### src/rtl/ps2_host_tx_if.sv
// Command handshake between the game control FSM (master) and the
// PS/2 host transmitter (slave): byte request plus done/error feedback.
interface ps2_host_tx_if;
    logic [7:0] cmd_data;
    logic       cmd_valid;
    logic       cmd_ready;
    logic       busy;
    logic       tx_done;
    logic       tx_error;

    modport master (
        output cmd_data,
        output cmd_valid,
        input  cmd_ready,
        input  busy,
        input  tx_done,
        input  tx_error
    );

    modport slave (
        input  cmd_data,
        input  cmd_valid,
        output cmd_ready,
        output busy,
        output tx_done,
        output tx_error
    );
endinterface

### src/rtl/ps2_host_tx.sv
// Host-to-device PS/2 transmitter. Inhibits the bus, issues a request-to-send,
// then shifts one command byte (LSB first, odd parity, stop bit) on the
// device-generated clock and checks the device ACK. Lines are only ever
// pulled low or released; the top level owns the tristate buffers.
module ps2_host_tx #(
    parameter int INHIBIT_CYCLES = 5000,
    parameter int TIMEOUT_CYCLES = 750000,
    parameter int CNT_W          = 20
) (
    input  logic         clk,
    input  logic         reset,
    ps2_host_tx_if.slave cmd,
    input  logic         ps2_clk_in,
    input  logic         ps2_dat_in,
    output logic         ps2_clk_pull,
    output logic         ps2_dat_pull
);

    localparam logic [2:0] IDLE      = 3'd0;
    localparam logic [2:0] INHIBIT   = 3'd1;
    localparam logic [2:0] REQ       = 3'd2;
    localparam logic [2:0] SHIFT     = 3'd3;
    localparam logic [2:0] STOP      = 3'd4;
    localparam logic [2:0] ACK       = 3'd5;
    localparam logic [2:0] WAIT_IDLE = 3'd6;

    // The single REQ cycle (clock and data both pulled) is the last cycle of
    // the inhibit window, so INHIBIT itself lasts INHIBIT_CYCLES-1 cycles.
    localparam int               INHIBIT_WAIT = (INHIBIT_CYCLES > 2) ? INHIBIT_CYCLES - 2 : 0;
    localparam logic [CNT_W-1:0] INHIBIT_LAST = CNT_W'(INHIBIT_WAIT);
    localparam logic [CNT_W-1:0] TIMEOUT_LAST = CNT_W'(TIMEOUT_CYCLES - 1);
    localparam logic [CNT_W-1:0] CNT_ONE      = CNT_W'(1);

    logic [2:0]       state;
    logic [CNT_W-1:0] cnt;
    logic [8:0]       shift;
    logic [3:0]       bit_idx;
    logic [1:0]       clk_sync;
    logic [1:0]       dat_sync;
    logic             clk_prev;
    logic             done_q;
    logic             error_q;
    logic             fe;
    logic             accept;
    logic             timed_out;

    assign cmd.cmd_ready = (state == IDLE);
    assign cmd.busy      = (state != IDLE);
    assign cmd.tx_done   = done_q;
    assign cmd.tx_error  = error_q;

    assign accept    = cmd.cmd_valid && (state == IDLE);
    assign fe        = clk_prev && !clk_sync[1];
    assign timed_out = (state != IDLE) && (state != INHIBIT) && (cnt == TIMEOUT_LAST);

    // Two-flop synchronisers for the asynchronous PS/2 lines plus the delayed
    // clock sample used for falling-edge detection; idle bus level is high.
    always_ff @(posedge clk) begin
        if (reset) begin
            clk_sync <= 2'b11;
            dat_sync <= 2'b11;
            clk_prev <= 1'b1;
        end else begin
            clk_sync <= {clk_sync[0], ps2_clk_in};
            dat_sync <= {dat_sync[0], ps2_dat_in};
            clk_prev <= clk_sync[1];
        end
    end

    // Transfer sequencer: inhibit, request, shift, stop, ACK check, bus-idle
    // wait, with the shared counter doubling as inhibit timer and timeout.
    always_ff @(posedge clk) begin
        if (reset) begin
            state        <= IDLE;
            cnt          <= '0;
            shift        <= '0;
            bit_idx      <= '0;
            ps2_clk_pull <= 1'b0;
            ps2_dat_pull <= 1'b0;
            done_q       <= 1'b0;
            error_q      <= 1'b0;
        end else begin
            done_q  <= 1'b0;
            error_q <= 1'b0;
            if (timed_out) begin
                ps2_clk_pull <= 1'b0;
                ps2_dat_pull <= 1'b0;
                error_q      <= 1'b1;
                state        <= IDLE;
            end else begin
                case (state)
                    IDLE: begin
                        if (accept) begin
                            shift        <= {~^cmd.cmd_data, cmd.cmd_data};
                            cnt          <= '0;
                            bit_idx      <= '0;
                            ps2_clk_pull <= 1'b1;
                            ps2_dat_pull <= 1'b0;
                            state        <= INHIBIT;
                        end
                    end
                    INHIBIT: begin
                        if (cnt >= INHIBIT_LAST) begin
                            ps2_dat_pull <= 1'b1;
                            cnt          <= '0;
                            state        <= REQ;
                        end else begin
                            cnt <= cnt + CNT_ONE;
                        end
                    end
                    REQ: begin
                        ps2_clk_pull <= 1'b0;
                        cnt          <= '0;
                        bit_idx      <= '0;
                        state        <= SHIFT;
                    end
                    SHIFT: begin
                        cnt <= cnt + CNT_ONE;
                        if (fe) begin
                            ps2_dat_pull <= ~shift[0];
                            shift        <= {1'b0, shift[8:1]};
                            bit_idx      <= bit_idx + 4'd1;
                            if (bit_idx == 4'd8) begin
                                state <= STOP;
                            end
                        end
                    end
                    STOP: begin
                        cnt <= cnt + CNT_ONE;
                        if (fe) begin
                            ps2_dat_pull <= 1'b0;
                            state        <= ACK;
                        end
                    end
                    ACK: begin
                        cnt <= cnt + CNT_ONE;
                        if (fe) begin
                            if (!dat_sync[1]) begin
                                state <= WAIT_IDLE;
                            end else begin
                                ps2_clk_pull <= 1'b0;
                                ps2_dat_pull <= 1'b0;
                                error_q      <= 1'b1;
                                state        <= IDLE;
                            end
                        end
                    end
                    WAIT_IDLE: begin
                        cnt <= cnt + CNT_ONE;
                        if (clk_sync[1] && dat_sync[1]) begin
                            done_q <= 1'b1;
                            state  <= IDLE;
                        end
                    end
                    default: begin
                        ps2_clk_pull <= 1'b0;
                        ps2_dat_pull <= 1'b0;
                        state        <= IDLE;
                    end
                endcase
            end
        end
    end

endmodule

### src/flat_wrapper.sv
// flat-port wrapper written by rule: the top's interface ports become plain ports
module ps2_host_tx_flat 
#(
    parameter int INHIBIT_CYCLES = 5000,
    parameter int TIMEOUT_CYCLES = 750000,
    parameter int CNT_W          = 20
)
  (clk, reset, ps2_clk_in, ps2_dat_in, ps2_clk_pull, ps2_dat_pull, cmd_cmd_data, cmd_cmd_valid, cmd_cmd_ready, cmd_busy, cmd_tx_done, cmd_tx_error);
  ps2_host_tx_if cmd_i ();
  input  logic clk;
  input  logic reset;
  input  logic ps2_clk_in;
  input  logic ps2_dat_in;
  output logic ps2_clk_pull;
  output logic ps2_dat_pull;
  input wire logic [$bits(cmd_i.cmd_data)-1:0] cmd_cmd_data;
  input wire logic [$bits(cmd_i.cmd_valid)-1:0] cmd_cmd_valid;
  output wire logic [$bits(cmd_i.cmd_ready)-1:0] cmd_cmd_ready;
  output wire logic [$bits(cmd_i.busy)-1:0] cmd_busy;
  output wire logic [$bits(cmd_i.tx_done)-1:0] cmd_tx_done;
  output wire logic [$bits(cmd_i.tx_error)-1:0] cmd_tx_error;
  assign cmd_i.cmd_data = cmd_cmd_data;
  assign cmd_i.cmd_valid = cmd_cmd_valid;
  assign cmd_cmd_ready = cmd_i.cmd_ready;
  assign cmd_busy = cmd_i.busy;
  assign cmd_tx_done = cmd_i.tx_done;
  assign cmd_tx_error = cmd_i.tx_error;
  ps2_host_tx #(.INHIBIT_CYCLES(INHIBIT_CYCLES), .TIMEOUT_CYCLES(TIMEOUT_CYCLES), .CNT_W(CNT_W)) u_core (.clk(clk), .reset(reset), .cmd(cmd_i), .ps2_clk_in(ps2_clk_in), .ps2_dat_in(ps2_dat_in), .ps2_clk_pull(ps2_clk_pull), .ps2_dat_pull(ps2_dat_pull));
endmodule
### config.mk
export PLATFORM = asap7
export DESIGN_NAME = ps2_host_tx_flat
export DESIGN_NICKNAME = d
export VERILOG_FILES = /design/src/rtl/ps2_host_tx_if.sv /design/src/rtl/ps2_host_tx.sv /design/src/flat_wrapper.sv
export SDC_FILE = /design/constraint.sdc
export NUM_CORES = 1
export LEC_CHECK = 0
export BUFFER_PORTS_ARGS = -buffer_cell BUFx4_ASAP7_75t_R
export CAP_MARGIN = 40
export CORE_MARGIN = 3
export CORE_UTILIZATION = 45
export CORNER = BC
export DETAILED_ROUTE_END_ITERATION = 10
export PLACE_DENSITY = 0.66
export RECOVER_POWER = 50
export SYNTH_ARGS = -nofsm -noshare
export SYNTH_HDL_FRONTEND = slang
export SYNTH_SLANG_ARGS = --single-unit
### constraint.sdc
# times in ps, capacitances in fF
create_clock -name clk -period 260 [get_ports clk]
set_input_delay 13 -clock clk [delete_from_list [all_inputs] [get_ports clk]]
set_output_delay 13 -clock clk [all_outputs]
set_load 2 [all_outputs]
# Yosys cells after proc, flatten, opt, wreduce, memory -nomap -nowiden
# Index checks and enable logic that the tools add are counted.
totals:
  reg_bits: 45
  inputBits: 13
  output_inout_bits: 6
  word_cells: 91
classes:
  addsub: 2
  order_cmp: 1
  n_eq_ne: 17
  mux: 32
  bitwise_logic: 5
  n_reduce_logical: 23
op_table:
  columns: ["cell", "n"]
  rows:
  - ["case mux 20 bit (4 select lines)", 1]
  - ["two-way mux 20 bit", 2]
  - ["two-way mux 3 bit", 8]
  - ["case mux 3 bit (7 select lines)", 1]
  - ["adder 20 x 1 -> 20 bit (second input constant)", 1]
  - ["== test 20 bit (second input constant)", 1]
  - [">= comparator 20 x 13 -> 1 bit (second input constant)", 1]
  - ["two-way mux 9 bit", 2]
  - ["case mux 9 bit (2 select lines)", 1]
  - ["!= test 2 x 1 -> 1 bit (second input constant)", 8]
  - ["AND reduction 7 bit", 2]
  - ["two-way mux 1 bit", 12]
  - ["case mux 4 bit (3 select lines)", 1]
  - ["AND reduction 4 bit", 3]
  - ["== test 3 bit (second input constant)", 3]
  - ["two-way mux 4 bit", 2]
  - ["OR reduction 4 bit", 2]
  - ["XNOR reduction 8 bit", 1]
  - ["== test 3 x 2 -> 1 bit (second input constant)", 2]
  - ["case mux 1 bit (6 select lines)", 1]
  - ["nonzero test 3 bit", 2]
  - ["logical AND 1 bit", 5]
  - ["inverter 1 bit", 5]
  - ["adder 4 x 1 -> 4 bit (second input constant)", 1]
  - ["11 further kinds", 12]

# Depth between registers and ports, before layout
# Gate-level depths: netlist of the first run.
logic_depth:
  ltp_word: 5
  depth_mapped: 9
  mapped_depth_nobuf: 6

# Worst setup path after synthesis of the first run
# No wires, ideal clock.
synth_path:
  path_type: "reg-to-reg"
  from: "register u_core.cnt[0]"
  to: "register u_core.cnt[16]"
  setup_ps: 15.0
  arrival_ps: 238.0
  setup_slack_ps: 7.0
  stages_incl_launch_ff: 8
  n_path_buf: 1
  cell_sequence: "DFFHQNx1 -> OR5x1 -> OR3x1 -> OR5x1 -> OR4x1 -> BUFx6f -> XOR2x2 -> AND2x2"
synth_via:
  elab_chain_len: 4
synth_rtl:
  columns: ["item", "line", "source"]
  rows:
  - ["from (decl)", "ps2_host_tx.sv:35", "logic [CNT_W-1:0] cnt;"]
  - ["from (signal assigned)", "ps2_host_tx.sv:108", "cnt <= cnt + CNT_ONE;"]
  - ["from (signal assigned)", "ps2_host_tx.sv:118", "cnt <= cnt + CNT_ONE;"]
  - ["from (signal assigned)", "ps2_host_tx.sv:129", "cnt <= cnt + CNT_ONE;"]
  - ["branches (longest 4 deep; another with adder 20 x 1 -> 20 bit)", null, null]
# Parallel ways; which one is timed is not known.
# A chain may end at the register's enable or synchronous reset.

# Final worst setup path of the first run
# Ends and elaborated chain as after synthesis.

==> impl_metrics.csv, run 1 <==
group,metric,value,unit
run_status,status,"completed",
finish,fin_nets,319,
timing,fmax,3970,MHz
finish,final_cells,369,
yosys,synth_cell_types,31,
timing,finalSetupTns,0,ps
global_routing,grt_pass1_wl,1010,um
placed_design,port_buffers,18,
route,drc,0,
global_routing,grt_usage,3.38,%
yosys,synth_nets,284,
clocking,cts_setup_buffers,0,
yosys,synth-main-ff-cell,"DFFHQNx1",
die,fp.coreArea,73.7,um2
die,die_h,14.8,um
route,drtIter0Drc,15,
timing,tightest_slew,97.7,ps
yosys,ys.warnings.count,1,
clocking,post_cts_resized,0,
power_and_ir_drop,p_leak,26.9,nW
yosys,postSynthAreaPerCell,0.130,um2
clocking,cts_made_buffers,5,
setup_path,worstPathRequired,294,ps
die,initial_core_util,47.8,%
die,rows,31,
yosys,synthArstFlopShare,0,%
clocking,clk_pin_slew,30,ps
timing,setup_viol,0,
finish,drive_gt1_share,37.8,%
finish,area_growth,15.3,%
clocking,cts_buffer_depth,2,
global_routing,grt_pass1_vias,2216,
placed_design,place_congestion,0.567,
die,dieArea,220,um2
timing,fin_crit_sh,96.9,%
power_and_ir_drop,power_per_cell_area,20600,nW/um2
clocking,h-tree-depth,2,
placed_design,hpwl,463,um
clocking,root_buffer,"BUFx2",
route,drt-total-wl,617,um
timing,slew_headroom,69.5,%
global_routing,grt_start_max_net_pins,20,
yosys,ys_seq_area_share,37.2,%
yosys,syn-instance-count,271,
timing,fin_crit,252,ps
timing,rsz0062_at_grt,"no",
setup_path,path_class,"reg2reg",
route,antenna_left,0,
route,vias_per_cell,6.47,
clocking,cts_tree,"done",
finish,diodes,0,
timing,finalClockSkew,3.54,ps
die,dieWidth,14.8,um
setup_path,cp-start-kind,"flop",
timing,worst_slack,8.08,ps
placed_design,postPlaceCellArea,39.4,um2
run,drv_cap,0,
finish,fill_cells,398,
route,wl_per_cell,1.67,um
yosys,ys_ff_latch,45,
finish,stdcell_area,40.6,um2
clocking,cts_sinks,45,
clocking,clk_latency,41,ps
setup_path,path_max_fanout,6,
placed_design,preCtsSetupSlack,9.05,ps
route,drtPass1Iterations,2,
placed_design,dp.cells,355,
timing,hold_viol,0,
die,pin_count,19,
power_and_ir_drop,ir_worst_vdd,4310,uV
power_and_ir_drop,total_power,0.838,mW
global_routing,overflow,0,
min_path,hold_class,"in2reg",
setup_path,endpoint_kind,"flop",
setup_path,critPathArrivalTime,286,ps
route,vias,2387,
yosys,syn_area,35.2,um2
timing,finalMaxSlewViolations,0,
[metrics by stage]
step	hold WS, ps	utilization [%]
3_5_place_dp	30.6	53.5
4_1_cts	4.34	55.2
6_report	5.47	55.2
5_1_grt	2.41	55.2
2_1_floorplan	17.6	-
3_3_place_gp	30.4	53.5
[layer usage]
layer	GRT usage, %	share of wire (%)	wire [um]
M7	0	0	0
M6	0	0	0
M5	0.940	2.6	16
M4	1.85	8.9	55
M3	6.03	44	274
M2	7.66	44	270
[synth_stat cells (all sizes together) (9+ instances only)]
library cell,number,area [um2]
OR3,14,1.40
OA211,12,1.40
NAND2,21,1.84
AO21,19,1.66
BUF,13,1.02
OAI21,9,1.05
DFFHQN,45,13.1
NOR2,17,1.49
AND2,18,1.57
AND4,9,0.919
AND3,16,1.41
INV,18,0.787
[final timing paths]
kind	startpoint	to	slack (ps)	depth (start not counted)
worst max-delay path	u_core.cnt[0]	u_core.cnt[16]	8	6
worst min-delay path	reset	u_core.clk_sync[0]	5	3
worst max register to register	u_core.cnt[0]	u_core.cnt[16]	8	6
worst min register to register	u_core.clk_sync[0]	u_core.clk_sync[1]	32	1
[logic make-up after synthesis]
group	synth area share, %
compound gates	19.5
simple gates	31.8
xor+xnor	6.37
flops	37.2
buf+inv	5.13
[cell usage in the layout (no fill, tap or decap), types with 2 or more instances in the layout]
cell and instances:
AOI21x1 8, INVx1 18, AO22x1 2, OR2x2 7, OR5x1 2, OR4x1 6
OA22x2 2, AND3x1 15, AO21x1 19, BUFx3 14, NAND2x1 21, BUFx4 18
OA21x2 7, OA211x2 12, NOR3x1 4, XNOR2x2 7, AND5x1 2, AND2x2 18
AO32x1 2, OR3x4 4, BUFx4f 2, BUFx2 13, OAI21x1 9, AND4x1 9
OR3x1 10, XOR2x2 7, DFFHQNx1 45, NOR2x1 17
[area by class of cell]
type	count	area [um2]	area share (%)
multi-input combinational	195	20.3	50.0
sequential	45	13.1	32.3
timing repair buffer	41	3.79	9.33
tap	62	1.81	4.45
clock buffer	8	0.831	2.04
inverter	18	0.787	1.94
[where the power goes]
part | internal, mW | switching, mW
logic | 0.162 | 0.173
clock network | 0.0707 | 0.0853
registers | 0.319 | 0.0273
total | 0.552 | 0.286
[state kept, by name (all words and copies together) (netlist names)]
register             flops
u_core.shift             9
u_core.clk_sync          2
u_core.bit_idx           4
u_core.cnt              20
u_core.ps2_clk_pull      1
u_core.dat_sync          2
u_core.cmd.tx_done       1
u_core.clk_prev          1
u_core.ps2_dat_pull      1
u_core.state             3
u_core.cmd.tx_error      1
[worst max-delay path, cell delays in order, from the launching register on]
cell and delay, ps:
DFFHQNx1 41, OR5x1 37, OR3x1 28, OR5x1 46
OR4x1 46, XOR2x2 31, AND2x2 14
[repair_timing]
| action | in CTS | in global routing |
|---|---|---|
| hold buffers | 6 | 0 |
| setup endpoints to repair | 0 | 0 |
| hold endpoints to repair | 4 | 0 |
Power figures use the tool's default switching activity.
==> run 2: changes to the inputs <==
- PLACE_DENSITY: 0.66 -> 0.63
- clock period: 260 -> 310 ps (I/O delays scaled with it)
==> impl_metrics.csv, run 2 (synthesized netlist as in run 1, its figures left out) <==
group,metric,value,unit
timing,hold_ws,6.75,ps
die,dieArea,220,um2
power_and_ir_drop,p_leak,24.8,nW
global_routing,grt_pass1_vias,2164,
clocking,cts_made_buffers,5,
setup_path,path_max_fanout,6,
setup_path,path_buf_inv,0,
run,drv_cap,0,
run_status,status,"completed",
clocking,clk_pin_slew,33,ps
power_and_ir_drop,total_power,0.668,mW
timing,hold_viol,0,
die,die_h,14.8,um
setup_path,cpMaxStageDelayCell,"DFFHQNx1",
setup_path,cp-start-kind,"flop",
route,wl_per_cell,1.67,um
timing,rsz0062_at_grt,"no",
route,vias,2315,
clocking,holdBufCountCts,4,
clocking,h-tree-depth,2,
setup_path,critPathArrivalTime,303,ps
timing,setup_viol,0,
min_path,hold_class,"in2reg",
finish,fin_nets,307,
route,antenna_left,0,
setup_path,rr_worst_depth,6,
route,vias_per_cell,6.48,
setup_path,critPathMaxStageDelay,52,ps
placed_design,hpwl,450,um
route,drt-total-wl,595,um
setup_path,crit_cells,6,
finish,diodes,0,
global_routing,overflow,0,
clocking,cts_buffer_depth,2,
clocking,cts_sinks,45,
setup_path,reg2reg_slack,41,ps
finish,layout_commonest_cell,"DFFHQNx1",
clocking,root_buffer,"BUFx2",
die,fp.coreArea,73.7,um2
finish,largest_reg_flops,20,
finish,layout_common_cells,"45 x DFFHQNx1, 21 x NAND2x1, 19 x AO21x1",
power_and_ir_drop,power_per_cell_area,17000,nW/um2
clocking,cts_setup_buffers,0,
finish,top_regs,"u_core.cnt x20, u_core.shift x9, u_core.bit_idx x4",
route,drtPass1Iterations,4,
global_routing,grt_usage,3.23,%
timing,slew_headroom,69.3,%
finish,top_register,"u_core.cnt",
setup_path,path_cells,"OR5x1, OR3x1, OR5x1, OR4x1, XOR2x2, AND2x2",
die,dieWidth,14.8,um
die,rows,31,
clocking,post_cts_resized,0,
timing,fin_crit,269,ps
timing,tightest_slew,98.4,ps
timing,fmax,3710,MHz
clocking,clk_latency,42,ps
timing,finalSetupTns,0,ps
setup_path,path_class,"reg2reg",
die,pin_count,19,
setup_path,worstPathRequired,343,ps
route,drc,0,
power_and_ir_drop,ir_worst_vdd,4180,uV
die,initial_core_util,47.8,%
timing,fin_crit_sh,86.8,%
timing,finalClockSkew,4.56,ps
clocking,cts_tree,"done",
route,drtIter0Drc,32,
global_routing,grt_pass1_wl,977,um
global_routing,grt_start_max_net_pins,20,
finish,area_growth,11.5,%
setup_path,cp_common_cell,"OR5x1",
setup_path,endpoint_kind,"flop",
setup_path,crit_family,"simple AND/OR/NAND/NOR gates",
timing,finalMaxSlewViolations,0,
finish,drive_gt1_share,35.3,%
min_path,hold_path_depth,3,
finish,fin_util,53.3,%
placed_design,place_congestion,0.562,
placed_design,port_buffers,18,
-- run 2: cell types whose count changed in the layout (fill, tap and decap cells not counted) --
cell and change:
BUFx3 -13, BUFx2 +3, BUFx4f -2, BUFx12 -1, BUFx6f -1, INVx3 +1, INVx5 +1
-- run 2: worst paths after layout --
check                           from                  to
setup / recovery       u_core.cnt[0]      u_core.cnt[16]
hold / removal                 reset  u_core.clk_sync[0]
setup reg to reg       u_core.cnt[0]      u_core.cnt[16]
hold reg to reg   u_core.clk_sync[0]  u_core.clk_sync[1]
-- run 2: final cells by class --
cell class	count	area, um2
Timing Repair Buffer	29	2.65
Inverter	18	0.787
Tap cell	62	1.81
Multi-Input combinational cell	195	20.3
Clock buffer	6	0.437
Sequential cell	45	13.1
Clock inverter	2	0.175
Fill cell	396	34.4
-- run 2: tightest hold or removal path: stages --
cell	delay, ps
BUFx2	10
BUFx4	20
OR2x2	17
-- run 2: through the flow --
step           worst slack, ps  cells  cell area (um2)
6_report                  40.8    357             39.3
5_1_grt                   34.8    357             39.3
2_1_floorplan             57.0    271             35.2
3_3_place_gp              46.0    343             38.3
3_5_place_dp              43.5    343             38.3
4_1_cts                   42.0    355             39.2
-- run 2: routing by layer --
layer,vias to the layer above,global-route usage (%),routed length (um)
M7,-,0,0
M2,1248,7.47,274
M5,0,0.834,13
M3,65,5.71,257
M1,991,-,-
M6,0,0,0
M4,11,1.75,49
-- run 2: power by group --
group	leakage, nW	internal (mW)	switching [mW]	total (mW)
Sequential	7.22	0.267	0.0288	0.296
Clock	0.391	0.0310	0.0752	0.106
Combinational	17.2	0.129	0.137	0.266
==> run 3: changes to the inputs <==
- clock period: 310 -> 340 ps (I/O delays scaled with it)
==> impl_metrics.csv, run 3 (synthesized netlist as in run 1, its figures left out) <==
group,metric,value,unit
setup_path,rr_worst_depth,6,
route,vias_per_cell,6.50,
route,dr_wl_m3,256,um
finish,drive_gt1_share,35.0,%
clocking,cts_setup_buffers,0,
clocking,clk_latency,43,ps
placed_design,preCtsSetupSlack,73.4,ps
global_routing,grt_start_max_net_pins,20,
die,rows,31,
timing,setup_viol,0,
die,pin_count,19,
timing,slew_headroom,69.0,%
setup_path,path_max_fanout,6,
die,dieArea,220,um2
global_routing,overflow,0,
timing,finalSetupTns,0,ps
finish,top_register,"u_core.cnt",
finish,fin_nets,306,
placed_design,hpwl,461,um
global_routing,grt_usage,3.38,%
timing,hold_viol,0,
timing,finalClockSkew,3.98,ps
route,drtIter0Drc,70,
route,antenna_left,0,
setup_path,r2r_start,"u_core.cnt[0]",
run_status,status,"completed",
placed_design,port_buffers,18,
route,vias,2313,
clocking,cts_tree,"done",
route,drt-total-wl,611,um
timing,tightest_slew,99.0,ps
clocking,root_buffer,"BUFx2",
min_path,hold_path_depth,3,
global_routing,m3_usage,5.64,%
finish,area_growth,11.6,%
setup_path,timing.rr.end,"u_core.cnt[16]",
setup_path,endpoint_kind,"flop",
finish,layout_commonest_cell,"DFFHQNx1",
clocking,cts_buffer_depth,2,
power_and_ir_drop,total_power,0.621,mW
finish,fill_cells,406,
power_and_ir_drop,p_leak,24.9,nW
setup_path,path_class,"reg2reg",
route,m2_length,280,um
finish,final_cells,356,
route,drc,0,
timing,fin_crit,267,ps
clocking,clk_pin_slew,33,ps
finish,diodes,0,
global_routing,grt-busiest-layer,"M2",
finish,layout_common_cells,"45 x DFFHQNx1, 21 x NAND2x1, 19 x AO21x1",
finish,top_regs,"u_core.cnt x20, u_core.shift x9, u_core.bit_idx x4",
setup_path,reg2reg_slack,73,ps
die,initial_core_util,47.8,%
route,wl_per_cell,1.72,um
die,dieWidth,14.8,um
finish,largest_reg_flops,20,
placed_design,place_congestion,0.560,
min_path,holdPathEnd,"u_core.dat_sync[0]",
global_routing,grt_pass1_vias,2163,
clocking,h-tree-depth,2,
die,fp.coreArea,73.7,um2
setup_path,cp-start-kind,"flop",
run,drv_cap,0,
global_routing,grt_pass1_wl,1010,um
global_routing,m2_usage,8.11,%
timing,fmax,3750,MHz
global_routing,gr-usage-m4,1.89,%
setup_path,critPathArrivalTime,302,ps
timing,finalMaxSlewViolations,0,
route,drtPass1Iterations,3,
min_path,hold_start,"ps2_dat_in",
power_and_ir_drop,power_per_cell_area,15800,nW/um2
setup_path,worstPathRequired,375,ps
timing,rsz0062_at_grt,"no",
placed_design,dp.cells,343,
power_and_ir_drop,ir_worst_vdd,3520,uV
clocking,cts_sinks,45,
min_path,hold_class,"in2reg",
timing,worst_slack,73.0,ps
die,die_h,14.8,um
clocking,cts_made_buffers,5,
timing,hold_ws,2.77,ps
route,dr_wl_m4,61,um
timing,fin_crit_sh,78.5,%
[run 3: layout make-up]
type | instances | area, um2 | share of cell area (%)
inverter | 18 | 0.787 | 2.00
sequential | 45 | 13.1 | 33.4
multi-input combinational | 195 | 20.3 | 51.6
timing repair buffer | 28 | 2.60 | 6.60
clock buffer | 6 | 0.481 | 1.22
clock inverter | 2 | 0.219 | 0.556
tap | 62 | 1.81 | 4.60
[run 3: routing by layer]
| layer | share of wire [%] | vias up |
|---|---|---|
| M6 | 0 | 0 |
| M5 | 2.3 | 0 |
| M4 | 10 | 14 |
| M1 | - | 989 |
| M3 | 42 | 87 |
| M2 | 46 | 1223 |
| M7 | 0 | - |
[run 3: how the worst max path moves through the flow]
stage	startpoint	to	slack (ps)	depth (start not counted)
after floorplan	u_core.cnt[0]	u_core.cnt[16]	87	7
after global placement	u_core.cnt[0]	u_core.cnt[16]	76	6
after detailed placement	u_core.cnt[0]	u_core.cnt[16]	73	6
after CTS	u_core.cnt[0]	u_core.cnt[16]	72	6
after global routing	u_core.cnt[0]	u_core.cnt[16]	66	6
final	u_core.cnt[0]	u_core.cnt[16]	73	6
[run 3: per-stage QoR]
step | area [um2] | utilization (%)
2_1_floorplan | 35.2 | -
3_3_place_gp | 38.3 | 52.0
3_5_place_dp | 38.3 | 52.0
4_1_cts | 39.3 | 53.3
5_1_grt | 39.3 | 53.4
6_report | 39.3 | 53.4
[run 3: what timing repair did]
action	in CTS	in global routing
hold buffers	4	1
resized for setup	0	0
endpoints found under the hold margin	4	1
[run 3: where the power goes]
group | internal (mW) | leakage [nW] | switching [mW]
combinational | 0.118 | 17.2 | 0.127
sequential | 0.244 | 7.22 | 0.0246
clock | 0.0331 | 0.484 | 0.0738
total | 0.395 | 24.9 | 0.226
[run 3: worst max-delay path: stages (launching register included)]
cell,delay [ps]
DFFHQNx1,52
OR5x1,41
OR3x1,29
OR5x1,46
OR4x1,46
XOR2x2,31
AND2x2,14
